[config.mk]
export PLATFORM = asap7
export DESIGN_NAME = mux_tree_ccff_param
export DESIGN_NICKNAME = d
export VERILOG_FILES = /design/src/rtl/mux_tree_ccff_param.sv
export SDC_FILE = /design/constraint.sdc
export NUM_CORES = 1
export LEC_CHECK = 0
export BUFFER_PORTS_ARGS = -buffer_cell BUFx2_ASAP7_75t_R
export CELL_PAD_IN_SITES_DETAIL_PLACEMENT = 1
export CELL_PAD_IN_SITES_GLOBAL_PLACEMENT = 2
export CORE_AREA = 1.5 1.5 5.9 6.1
export CORNER = BC
export DETAILED_ROUTE_END_ITERATION = 10
export DIE_AREA = 0 0 7.4 7.6
export GPL_TIMING_DRIVEN = 0
export PLACE_DENSITY = 0.75
export SYNTH_ARGS = -nofsm -noshare
export SYNTH_HDL_FRONTEND = slang
export SYNTH_SLANG_ARGS = --single-unit
export TNS_END_PERCENT = 1
[constraint.sdc]
# times in ps, capacitances in fF
create_clock -name prog_clk -period 240 [get_ports prog_clk]
set_input_delay 12 -clock prog_clk [delete_from_list [all_inputs] [get_ports prog_clk]]
set_output_delay 12 -clock prog_clk [all_outputs]
set_load 0.5 [all_outputs]
[src/rtl/mux_tree_ccff_param.sv]
// MUX_SIZE:1 tree of 2:1 stages whose select word is loaded serially into a shadow
// register and committed to an active copy. Optional MUX_TREE_OUT_REG_EN registers out.
module mux_tree_ccff_param #(
  parameter int MUX_SIZE = 4,
  localparam int SEL_W = $clog2(MUX_SIZE)
) (
  input  logic                prog_clk,
  input  logic                pReset,
  input  logic                ccff_head,
  input  logic                ccff_en,
  output logic                ccff_tail,
  input  logic                commit,
  input  logic [MUX_SIZE-1:0] in,
  output logic                out,
  output logic [SEL_W-1:0]    sel_idx,
  output logic                cfg_loaded,
  output logic                cfg_err
);

  localparam int PAD   = 1 << SEL_W;
  localparam int CNT_W = $clog2(SEL_W + 1);
  localparam logic [CNT_W-1:0] CNT_FULL = CNT_W'(SEL_W);
  localparam logic [CNT_W-1:0] CNT_ONE  = CNT_W'(1);

  logic [SEL_W-1:0] shadow;
  logic [SEL_W-1:0] shadow_shifted;
  logic [SEL_W-1:0] active;
  logic [CNT_W-1:0] bit_cnt;
  logic [PAD-1:0]   lvl [0:SEL_W];
  logic             tree_out;

  assign ccff_tail  = shadow[SEL_W-1];
  assign cfg_loaded = (bit_cnt == CNT_FULL);
  assign sel_idx    = ~active;

  // Shift built with a shift operator so a single-bit chain (MUX_SIZE=2) stays legal.
  always_comb begin
    shadow_shifted    = shadow << 1;
    shadow_shifted[0] = ccff_head;
  end

  always_ff @(posedge prog_clk) begin
    if (pReset) begin
      shadow  <= '1;
      active  <= '1;
      bit_cnt <= '0;
      cfg_err <= 1'b0;
    end else begin
      if (commit) begin
        if (cfg_loaded) active  <= shadow;
        else            cfg_err <= 1'b1;
      end
      if (ccff_en) shadow <= shadow_shifted;
      // A commit restarts the count; a shift in the same cycle is the first bit of the next load.
      if (commit && cfg_loaded)
        bit_cnt <= ccff_en ? CNT_ONE : '0;
      else if (ccff_en && !cfg_loaded)
        bit_cnt <= bit_cnt + CNT_ONE;
    end
  end

  // Leaf level is padded with zeros so out-of-range indices route a constant 0.
  always_comb begin
    for (int unsigned k = 0; k <= SEL_W; k++) lvl[k] = '0;
    lvl[0][MUX_SIZE-1:0] = in;
    for (int unsigned k = 0; k < SEL_W; k++) begin
      for (int unsigned j = 0; j < (PAD >> (k + 1)); j++) begin
        lvl[k+1][j] = active[k] ? lvl[k][2*j] : lvl[k][2*j+1];
      end
    end
    tree_out = lvl[SEL_W][0];
  end

`ifdef MUX_TREE_OUT_REG_EN
  always_ff @(posedge prog_clk) begin
    if (pReset) out <= 1'b0;
    else        out <= tree_out;
  end
`else
  always_comb out = tree_out;
`endif

endmodule

[asap7_excerpts/config.mk]
# Excerpt of asap7/config.mk
# The design's config.mk overrides what is set with ?=.
export DONT_USE_CELLS          = *x1p*_ASAP7* *xp*_ASAP7*
export DONT_USE_CELLS          += SDF* ICG*
export IO_PLACER_H             ?= M4
export IO_PLACER_V             ?= M5
export PLACE_DENSITY ?= 0.60
export MIN_ROUTING_LAYER       ?= M2
export MIN_CLK_ROUTING_LAYER   ?= M4
export MAX_ROUTING_LAYER       ?= M7
[asap7_excerpts/tech.lef]
# Excerpt of asap7/lef/asap7_tech_1x_201209.lef
LAYER M2
  TYPE ROUTING ;
  DIRECTION HORIZONTAL ;
  WIDTH 0.018 ;
  PITCH 0.045 0.036 ;
END M2
LAYER M3
  TYPE ROUTING ;
  DIRECTION VERTICAL ;
  PITCH 0.036 ;
  WIDTH 0.018 ;
END M3
LAYER M4
  TYPE ROUTING ;
  DIRECTION HORIZONTAL ;
  PITCH 0.048 ;
  WIDTH 0.024 ;
END M4
LAYER M5
  TYPE ROUTING ;
  DIRECTION VERTICAL ;
  PITCH 0.048 ;
  WIDTH 0.024 ;
END M5
LAYER M6
  TYPE ROUTING ;
  DIRECTION HORIZONTAL ;
  PITCH 0.064 ;
  WIDTH 0.032 ;
END M6
LAYER M7
  TYPE ROUTING ;
  DIRECTION VERTICAL ;
  PITCH 0.064 ;
  WIDTH 0.032 ;
  TYPE ROUTING ;
  DIRECTION VERTICAL ;
END M7
# Excerpt of asap7/lef/asap7sc7p5t_28_R_1x_220121a.lef
SITE asap7sc7p5t
  CLASS CORE ;
  SIZE 0.054 BY 0.270 ;
END asap7sc7p5t
[asap7_excerpts/setRC.tcl]
# Excerpt of asap7/setRC.tcl
# kohm/um and fF/um, for estimates until the routed wires are extracted.
set_layer_rc -layer M2 -resistance 4.62311E-02 -capacitance 1.84542E-01
set_layer_rc -layer M3 -resistance 3.63251E-02 -capacitance 1.53955E-01
set_layer_rc -layer M4 -resistance 2.03083E-02 -capacitance 1.89434E-01
set_layer_rc -layer M5 -resistance 1.93005E-02 -capacitance 1.71593E-01
set_layer_rc -layer M6 -resistance 1.18619E-02 -capacitance 1.76146E-01
set_layer_rc -layer M7 -resistance 1.25311E-02 -capacitance 1.47030E-01
set_wire_rc -signal -resistance 3.23151E-02 -capacitance 1.73323E-01
set_wire_rc -clock -resistance 5.13971E-02 -capacitance 1.44549E-01
[asap7_excerpts/cells.lib]
/* An excerpt, not the whole library; the values are those that the flow read. Cells: for some kinds
   of gate, the type with the most total area after synthesis. Some cells of the worst setup path
   after layout are included. Some of that path's arcs have their delay table, with only the index
   points near the path's slews and loads. Where several tables fit an arc's edges, the slowest sets
   its delay; tables that set no delay on this path are left out. Further tables are examples, with
   their first few index points only. All files have the units and conditions of the first. Other
   cells, attributes and tables are omitted. */
/* asap7/lib/NLDM/asap7sc7p5t_INVBUF_RVT_FF_nldm_220122.lib.gz */
library (asap7sc7p5t_INVBUF_RVT_FF_nldm_211120) {
  delay_model : table_lookup;
  capacitive_load_unit (1,ff);
  leakage_power_unit : "1pW";
  time_unit : "1ps";
  voltage_unit : "1V";
  nom_temperature : 0;
  nom_voltage : 0.77;
  operating_conditions (PVT_0P77V_0C) {
    process : 1;
    temperature : 0;
    voltage : 0.77;
  }
  lu_table_template (delay_template_7x7_x1) {
    variable_1 : input_net_transition;
    variable_2 : total_output_net_capacitance;
  }
  cell (BUFx2_ASAP7_75t_R) {
    area : 0.0729;
    pin (Y) {
      direction : output;
      function : "A";
      timing () {
        related_pin : "A";
        timing_sense : positive_unate;
        timing_type : combinational;
        cell_fall (delay_template_7x7_x1) {
          index_1 ("5, 10, 20");
          index_2 ("1.44, 2.88, 5.76");
          values ( \
            "13.3951, 15.6055, 19.421", \
            "15.033, 17.2451, 21.0313", \
            "18.1586, 20.3794, 24.1683" \
          );
        }
      }
    }
    pin (A) {
      direction : input;
      capacitance : 0.577042;
      rise_capacitance : 0.577042;
      fall_capacitance : 0.576706;
    }
  }
}
/* asap7/lib/NLDM/asap7sc7p5t_OA_RVT_FF_nldm_211120.lib.gz */
library (asap7sc7p5t_OA_RVT_FF_nldm_211120) {
  lu_table_template (delay_template_7x7_x1) {
    variable_1 : input_net_transition;
    variable_2 : total_output_net_capacitance;
  }
  cell (OA211x2_ASAP7_75t_R) {
    area : 0.11664;
    pin (Y) {
      direction : output;
      function : "(A1 * B * C) + (A2 * B * C)";
      timing () {
        related_pin : "B";
        timing_sense : positive_unate;
        timing_type : combinational;
        when : "(A1 * !A2 * C)";
        cell_rise (delay_template_7x7_x1) {
          index_1 ("10, 20, 40");
          index_2 ("1.44, 2.88, 5.76");
          values ( \
            "21.0047, 23.8775, 28.6563", \
            "23.1398, 26.0131, 30.7879", \
            "26.4805, 29.3783, 34.2161" \
          );
        }
      }
    }
    pin (A1) {
      direction : input;
      capacitance : 0.541166;
      rise_capacitance : 0.536639;
      fall_capacitance : 0.541166;
    }
    pin (A2) {
      direction : input;
      capacitance : 0.570419;
      rise_capacitance : 0.570067;
      fall_capacitance : 0.570419;
    }
    pin (B) {
      direction : input;
      capacitance : 0.437017;
      rise_capacitance : 0.437017;
      fall_capacitance : 0.430291;
    }
    pin (C) {
      direction : input;
      capacitance : 0.447261;
      rise_capacitance : 0.447261;
      fall_capacitance : 0.439142;
    }
  }
  cell (OA21x2_ASAP7_75t_R) {
    area : 0.10206;
    leakage_power () {
      value : 118.393;
    }
    pin (Y) {
      direction : output;
      function : "(A1 * B) + (A2 * B)";
    }
    pin (A1) {
      direction : input;
      capacitance : 0.618357;
      rise_capacitance : 0.61012;
      fall_capacitance : 0.618357;
    }
    pin (A2) {
      direction : input;
      capacitance : 0.64849;
      rise_capacitance : 0.64849;
      fall_capacitance : 0.648421;
    }
    pin (B) {
      direction : input;
      capacitance : 0.636321;
      rise_capacitance : 0.636321;
      fall_capacitance : 0.629252;
    }
  }
}
/* asap7/lib/NLDM/asap7sc7p5t_SIMPLE_RVT_FF_nldm_211120.lib.gz */
library (asap7sc7p5t_SIMPLE_RVT_FF_nldm_250407) {
  lu_table_template (delay_template_7x7) {
    variable_1 : input_net_transition;
    variable_2 : total_output_net_capacitance;
  }
  power_lut_template (power_template_7x7) {
    variable_1 : input_transition_time;
    variable_2 : total_output_net_capacitance;
  }
  cell (NAND2x1_ASAP7_75t_R) {
    area : 0.08748;
    cell_leakage_power : 73.0228;
    leakage_power () {
      value : 73.0228;
    }
    pin (Y) {
      direction : output;
      function : "(!A) + (!B)";
      timing () {
        related_pin : "A";
        timing_sense : negative_unate;
        timing_type : combinational;
        cell_rise (delay_template_7x7) {
          index_1 ("10, 20, 40, 80");
          index_2 ("0.72, 1.44");
          values ( \
            "9.39398, 11.4082", \
            "12.2943, 14.6909", \
            "16.4925, 19.5726", \
            "22.6271, 26.6672" \
          );
        }
      }
      internal_power () {
        related_pin : "B";
        rise_power (power_template_7x7) {
          index_1 ("5, 10");
          index_2 ("0.72, 1.44, 2.88");
          values ( \
            "0.258992, 0.283162, 0.305277", \
            "0.236216, 0.257186, 0.281577" \
          );
        }
      }
    }
    pin (A) {
      direction : input;
      capacitance : 1.07898;
      rise_capacitance : 1.07898;
      fall_capacitance : 1.04531;
    }
    pin (B) {
      direction : input;
      capacitance : 1.08055;
      rise_capacitance : 1.07894;
      fall_capacitance : 1.08055;
    }
  }
  cell (NOR2x1_ASAP7_75t_R) {
    area : 0.08748;
    pin (Y) {
      direction : output;
      function : "(!A * !B)";
      timing () {
        related_pin : "A";
        timing_sense : negative_unate;
        timing_type : combinational;
        cell_fall (delay_template_7x7) {
          index_1 ("5, 10");
          index_2 ("0.72, 1.44");
          values ( \
            "6.96654, 8.75091", \
            "8.47459, 10.2766" \
          );
        }
      }
    }
    pin (A) {
      direction : input;
      capacitance : 1.08944;
      rise_capacitance : 1.05275;
      fall_capacitance : 1.08944;
    }
    pin (B) {
      direction : input;
      capacitance : 1.10419;
      rise_capacitance : 1.10419;
      fall_capacitance : 1.10223;
    }
  }
}
/* asap7/lib/NLDM/asap7sc7p5t_SEQ_RVT_FF_nldm_220123.lib */
library (asap7sc7p5t_SEQ_RVT_FF_nldm_220123) {
  lu_table_template (delay_template_7x7) {
    variable_1 : input_net_transition;
    variable_2 : total_output_net_capacitance;
  }
  power_lut_template (passive_power_template_7x1) {
    variable_1 : input_transition_time;
  }
  cell (DFFHQNx1_ASAP7_75t_R) {
    area : 0.2916;
    leakage_power () {
      value : 150.698;
    }
    pin (QN) {
      direction : output;
      function : "IQN";
      timing () {
        related_pin : "CLK";
        timing_sense : non_unate;
        timing_type : rising_edge;
        cell_fall (delay_template_7x7) {
          index_1 ("10, 20");
          index_2 ("1.44, 2.88, 5.76");
          values ( \
            "37.3171, 43.095, 51.954", \
            "40.0331, 45.8049, 54.6668" \
          );
        }
      }
    }
    pin (CLK) {
      direction : input;
      capacitance : 0.52201;
      rise_capacitance : 0.517449;
      fall_capacitance : 0.52201;
      internal_power () {
        when : "(!D * !QN)";
        fall_power (passive_power_template_7x1) {
          index_1 ("5, 10");
          values ( \
            "0.729938, 0.724046" \
          );
        }
      }
    }
    pin (D) {
      direction : input;
      capacitance : 0.62135;
      rise_capacitance : 0.62135;
      fall_capacitance : 0.619256;
    }
    ff (IQN,IQNN) {
      clocked_on : "CLK";
      next_state : "!D";
    }
  }
}
Use of the excerpt's cells after synthesis
cells by type
  library cell                   count  area of all instances (um^2)
  DFFHQNx1                       7      2.041
  NAND2x1                        7      0.612
  OA21x2                         5      0.510
  OA211x2                        3      0.350
  NOR2x1                         2      0.175
  types not in the excerpt (10)  22     1.633
  all cells                      46     5.322

Slew, load and delay along the final worst setup path
Loads are pin plus wire capacitance. Wire resistance can move a delay away from a plain table lookup.

launch
  kind = register to output
  launch clock arrival = 27.3 ps

arc by arc
  library cell  timing arc  edges         wire delay to the input (ps)  input transition (ps)  fanout  output load (fF)  cell delay (ps)
  DFFHQNx1      CLK -> QN   rise -> fall  0.0                           11.2                   6       5.22              50.5
  NAND2x1       A -> Y      fall -> rise  0.3                           37.2                   1       0.49              15.0
  OA211x2       B -> Y      rise -> rise  0.0                           15.0                   1       1.12              21.4
  NOR2x1        A -> Y      rise -> fall  0.1                           9.6                    1       0.60              8.1
  BUFx2         A -> Y      fall -> fall  0.0                           8.1                    1       0.67              13.2

at the end point
  data arrival time = 135.9 ps
  data required time = 228.0 ps
  path slack = 92.1 ps

==> flow_metrics.py <==
metrics = {
    "critical_path": {
        "r2r_setup_slack_ps": 126,
        "cp_num_buf_inv": 1,
        "r2r_cells": 3,
        "critPathMaxStageDelay_ps": 50,
        "r2r_start": "bit_cnt[1]$_SDFFE_PP0P_",
        "path_delay_family": "flip-flops",
        "path_cells": "NAND2x1 > OA211x2 > NOR2x1 > BUFx2",
        "cpMaxStageDelayCell": "DFFHQNx1",
        "cp_max_fo": 6,
        "r2r-end": "bit_cnt[1]$_SDFFE_PP0P_",
        "end_kind": "output pin",
        "critical_path_required_ps": 228,
        "start_kind": "flip-flop",
        "critPathArrivalTime_ps": 136,
        "crit_type": "reg2out",
    },
    "global_route": {
        "grt_pass1_vias": 422,
        "grt_usage_pct": 2.56,
        "grt.overflow.total": 0,
        "grt_max_degree": 8,
        "grt_pass1_wl_um": 174,
    },
    "layout": {
        "postLayoutCellArea_um2": 7.57,
        "drive_gt1_share_pct": 51.6,
        "multi_input_area_um2": 2.77,
        "seq_area_um2": 2.04,
        "syn_to_final_growth_pct": 42.2,
        "fill_cells": 140,
        "mostFrequentLayoutCell": "BUFx2",
        "final_cell_mix": "BUFx2, INVx1, NAND2x1, DFFHQNx1, OA21x2",
        "antenna-diode-count": 0,
        "fin_nets": 74,
    },
    "worst_hold_path": {
        "min_path_type": "in2reg",
        "min_path_cells": 2,
        "whs_endpoint": "shadow[0]$_SDFFE_PP1P_",
        "min-delay-start": "pReset",
    },
    "die": {
        "die_area_um2": 56.2,
        "num_rows": 16,
        "num_io_pins": 15,
        "initial_core_util_pct": 28.2,
        "coreArea_um2": 18.9,
        "die_h_um": 7.60,
        "die_w_um": 7.40,
    },
    "clock_network": {
        "clk_path_buf_depth": 2,
        "holdBufCountCts": 0,
        "clock-root-buffer": "BUFx2",
        "clkSlewWorstSetupHoldPaths_ps": 11,
        "clkSinkCount": 7,
        "cts_inserted_buffers": 3,
        "clk_latency_ps": 27,
        "postCtsResizedCells": 0,
        "cts_setup_buffers": 0,
        "cts_tree": "built",
        "h-tree-depth": 1,
    },
    "timing": {
        "worst_pin_slew_ps": 41.1,
        "setup_viol": 0,
        "skew_ps": 1.23,
        "slew_violations": 0,
        "finalHoldViolCount": 0,
        "rsz0062_at_grt": "no",
        "max_freq_ghz": 6.76,
        "min_period_over_period_pct": 61.6,
        "fin_tns_setup_ps": 0,
        "relSlewSlack_pct": 87.2,
        "post-route-min-period_ps": 148,
    },
    "drt": {
        "drc": 0,
        "dr.first_iter.drc_count": 4,
        "vias": 424,
        "wl_um": 105,
        "wire_per_inst_um": 1.09,
        "dr.pass1.iters": 2,
        "drtAntennaViolNets": 0,
        "vias_per_cell": 4.42,
    },
    "placed_design": {
        "place.port_buffers": 14,
        "dpl.hpwl_um": 88.2,
        "placed_area_um2": 7.28,
        "place.gp.congestion": 0.481,
    },
    "power_and_ir_drop": {
        "p_int_uw": 77.3,
        "seqPwrFrac_pct": 47.1,
        "p_sw_share_pct": 25.1,
        "p_clk_share_pct": 37.7,
        "cellLeakagePower_nw": 4.41,
        "powerDensity_nw_per_um2": 13600,
        "pwr-share-comb_pct": 15.2,
        "power.switching_uw": 25.9,
        "ir_worst_vdd_uv": 2470,
    },
    "synthesis": {
        "synth-seq-area-share_pct": 38.4,
        "yosys.area.top_type": "DFFHQNx1",
        "yosys-top-cells-area": "DFFHQNx1, NAND2x1, OA21x2, INVx1, OA211x2",
        "ys_ff_latch": 7,
        "synth_top_area_share_pct": 38.4,
        "yosys_warnings": 1,
        "syn_inst": 46,
        "syn-num-nets": 55,
        "avgSynthCellArea_um2": 0.116,
        "syn_area_um2": 5.32,
        "ys_types": 15,
    },
    "flow_run": {
        "drv_cap": 0,
    },
    "run_status": {
        "outcome": "finished, final reports clean",
    },
}
routing by layer:
layer | vias up | GRT usage [%] | share of wire [%] | wire, µm
M3 | 22 | 4.24 | 41 | 43
M6 | 0 | 0 | 0 | 0
M5 | 0 | 1.41 | 5.7 | 6
M7 | - | 0 | 0 | 0
M4 | 8 | 2.02 | 9.5 | 10
M2 | 209 | 5.14 | 43 | 45
M1 | 185 | - | - | -
layout make-up:
class                           count  area share [%]
Multi-Input combinational cell     28            36.6
Sequential cell                     7            27.0
Timing Repair Buffer               14            13.5
Tap cell                           32            12.3
Inverter                           11            6.74
Clock buffer                        4            3.85
registers in the layout (all words and copies together) (netlist names):
name,count
active,2
bit_cnt,2
shadow,2
cfg_err,1
cell usage after synthesis, drive strengths merged:
cell type	n
OR5	2
NOR2	2
AND3	1
DFFHQN	7
OA21	5
AO21	2
AND2	2
NAND2	7
OA211	3
OR4	1
OR2	1
INV	11
XOR2	1
OR3	1
per-stage QoR:
| stage | setup slack (ps) | cells | util (%) | hold slack [ps] | total power [mW] |
|---|---|---|---|---|---|
| 6_report | 92.1 | 96 | 40.0 | 1.89 | 0.103 |
| 5_1_grt | 85.6 | 96 | 40.0 | 0.618 | 0.107 |
| 3_3_place_gp | 120 | 92 | 38.5 | 32.1 | 0.0658 |
| 2_1_floorplan | 125 | 46 | - | 14.0 | 0.0592 |
| 4_1_cts | 90.2 | 96 | 40.0 | 1.75 | 0.104 |
| 3_5_place_dp | 121 | 92 | 38.5 | 32.2 | 0.0659 |
power groups by stage:
stage          Clock, mW  Sequential, mW  Combinational [mW]
6_report          0.0389          0.0486              0.0157
5_1_grt           0.0416          0.0488              0.0166
4_1_cts           0.0394          0.0486              0.0160
3_5_place_dp           0          0.0499              0.0160
3_3_place_gp           0          0.0499              0.0158
2_1_floorplan          0          0.0496             0.00954
worst max-delay path by stage:
stage	startpoint	end	slack (ps)	cells after the start
after floorplan	bit_cnt[1]$_SDFFE_PP0P_	bit_cnt[1]$_SDFFE_PP0P_	125	3
after global placement	bit_cnt[1]$_SDFFE_PP0P_	bit_cnt[1]$_SDFFE_PP0P_	120	3
after detailed placement	bit_cnt[1]$_SDFFE_PP0P_	bit_cnt[1]$_SDFFE_PP0P_	121	3
after CTS	active[0]$_SDFFE_PP1P_	out	90	4
after global routing	active[0]$_SDFFE_PP1P_	out	86	4
final	active[0]$_SDFFE_PP1P_	out	92	4
kinds of logic after synthesis:
family | after synthesis | share of synthesized area [%]
AO/OA/AOI/OAI | 10 | 19.5
XOR/XNOR | 1 | 3.01
buffers and inverters | 11 | 9.59
flip-flops | 7 | 38.4
AND/OR/NAND/NOR | 17 | 29.6
worst register-to-register path: stages (launching register included):
cell	delay (ps)
DFFHQNx1	52
XOR2x2	25
OR3x1	22
NAND2x1	8
Power figures use the tool's default switching activity.
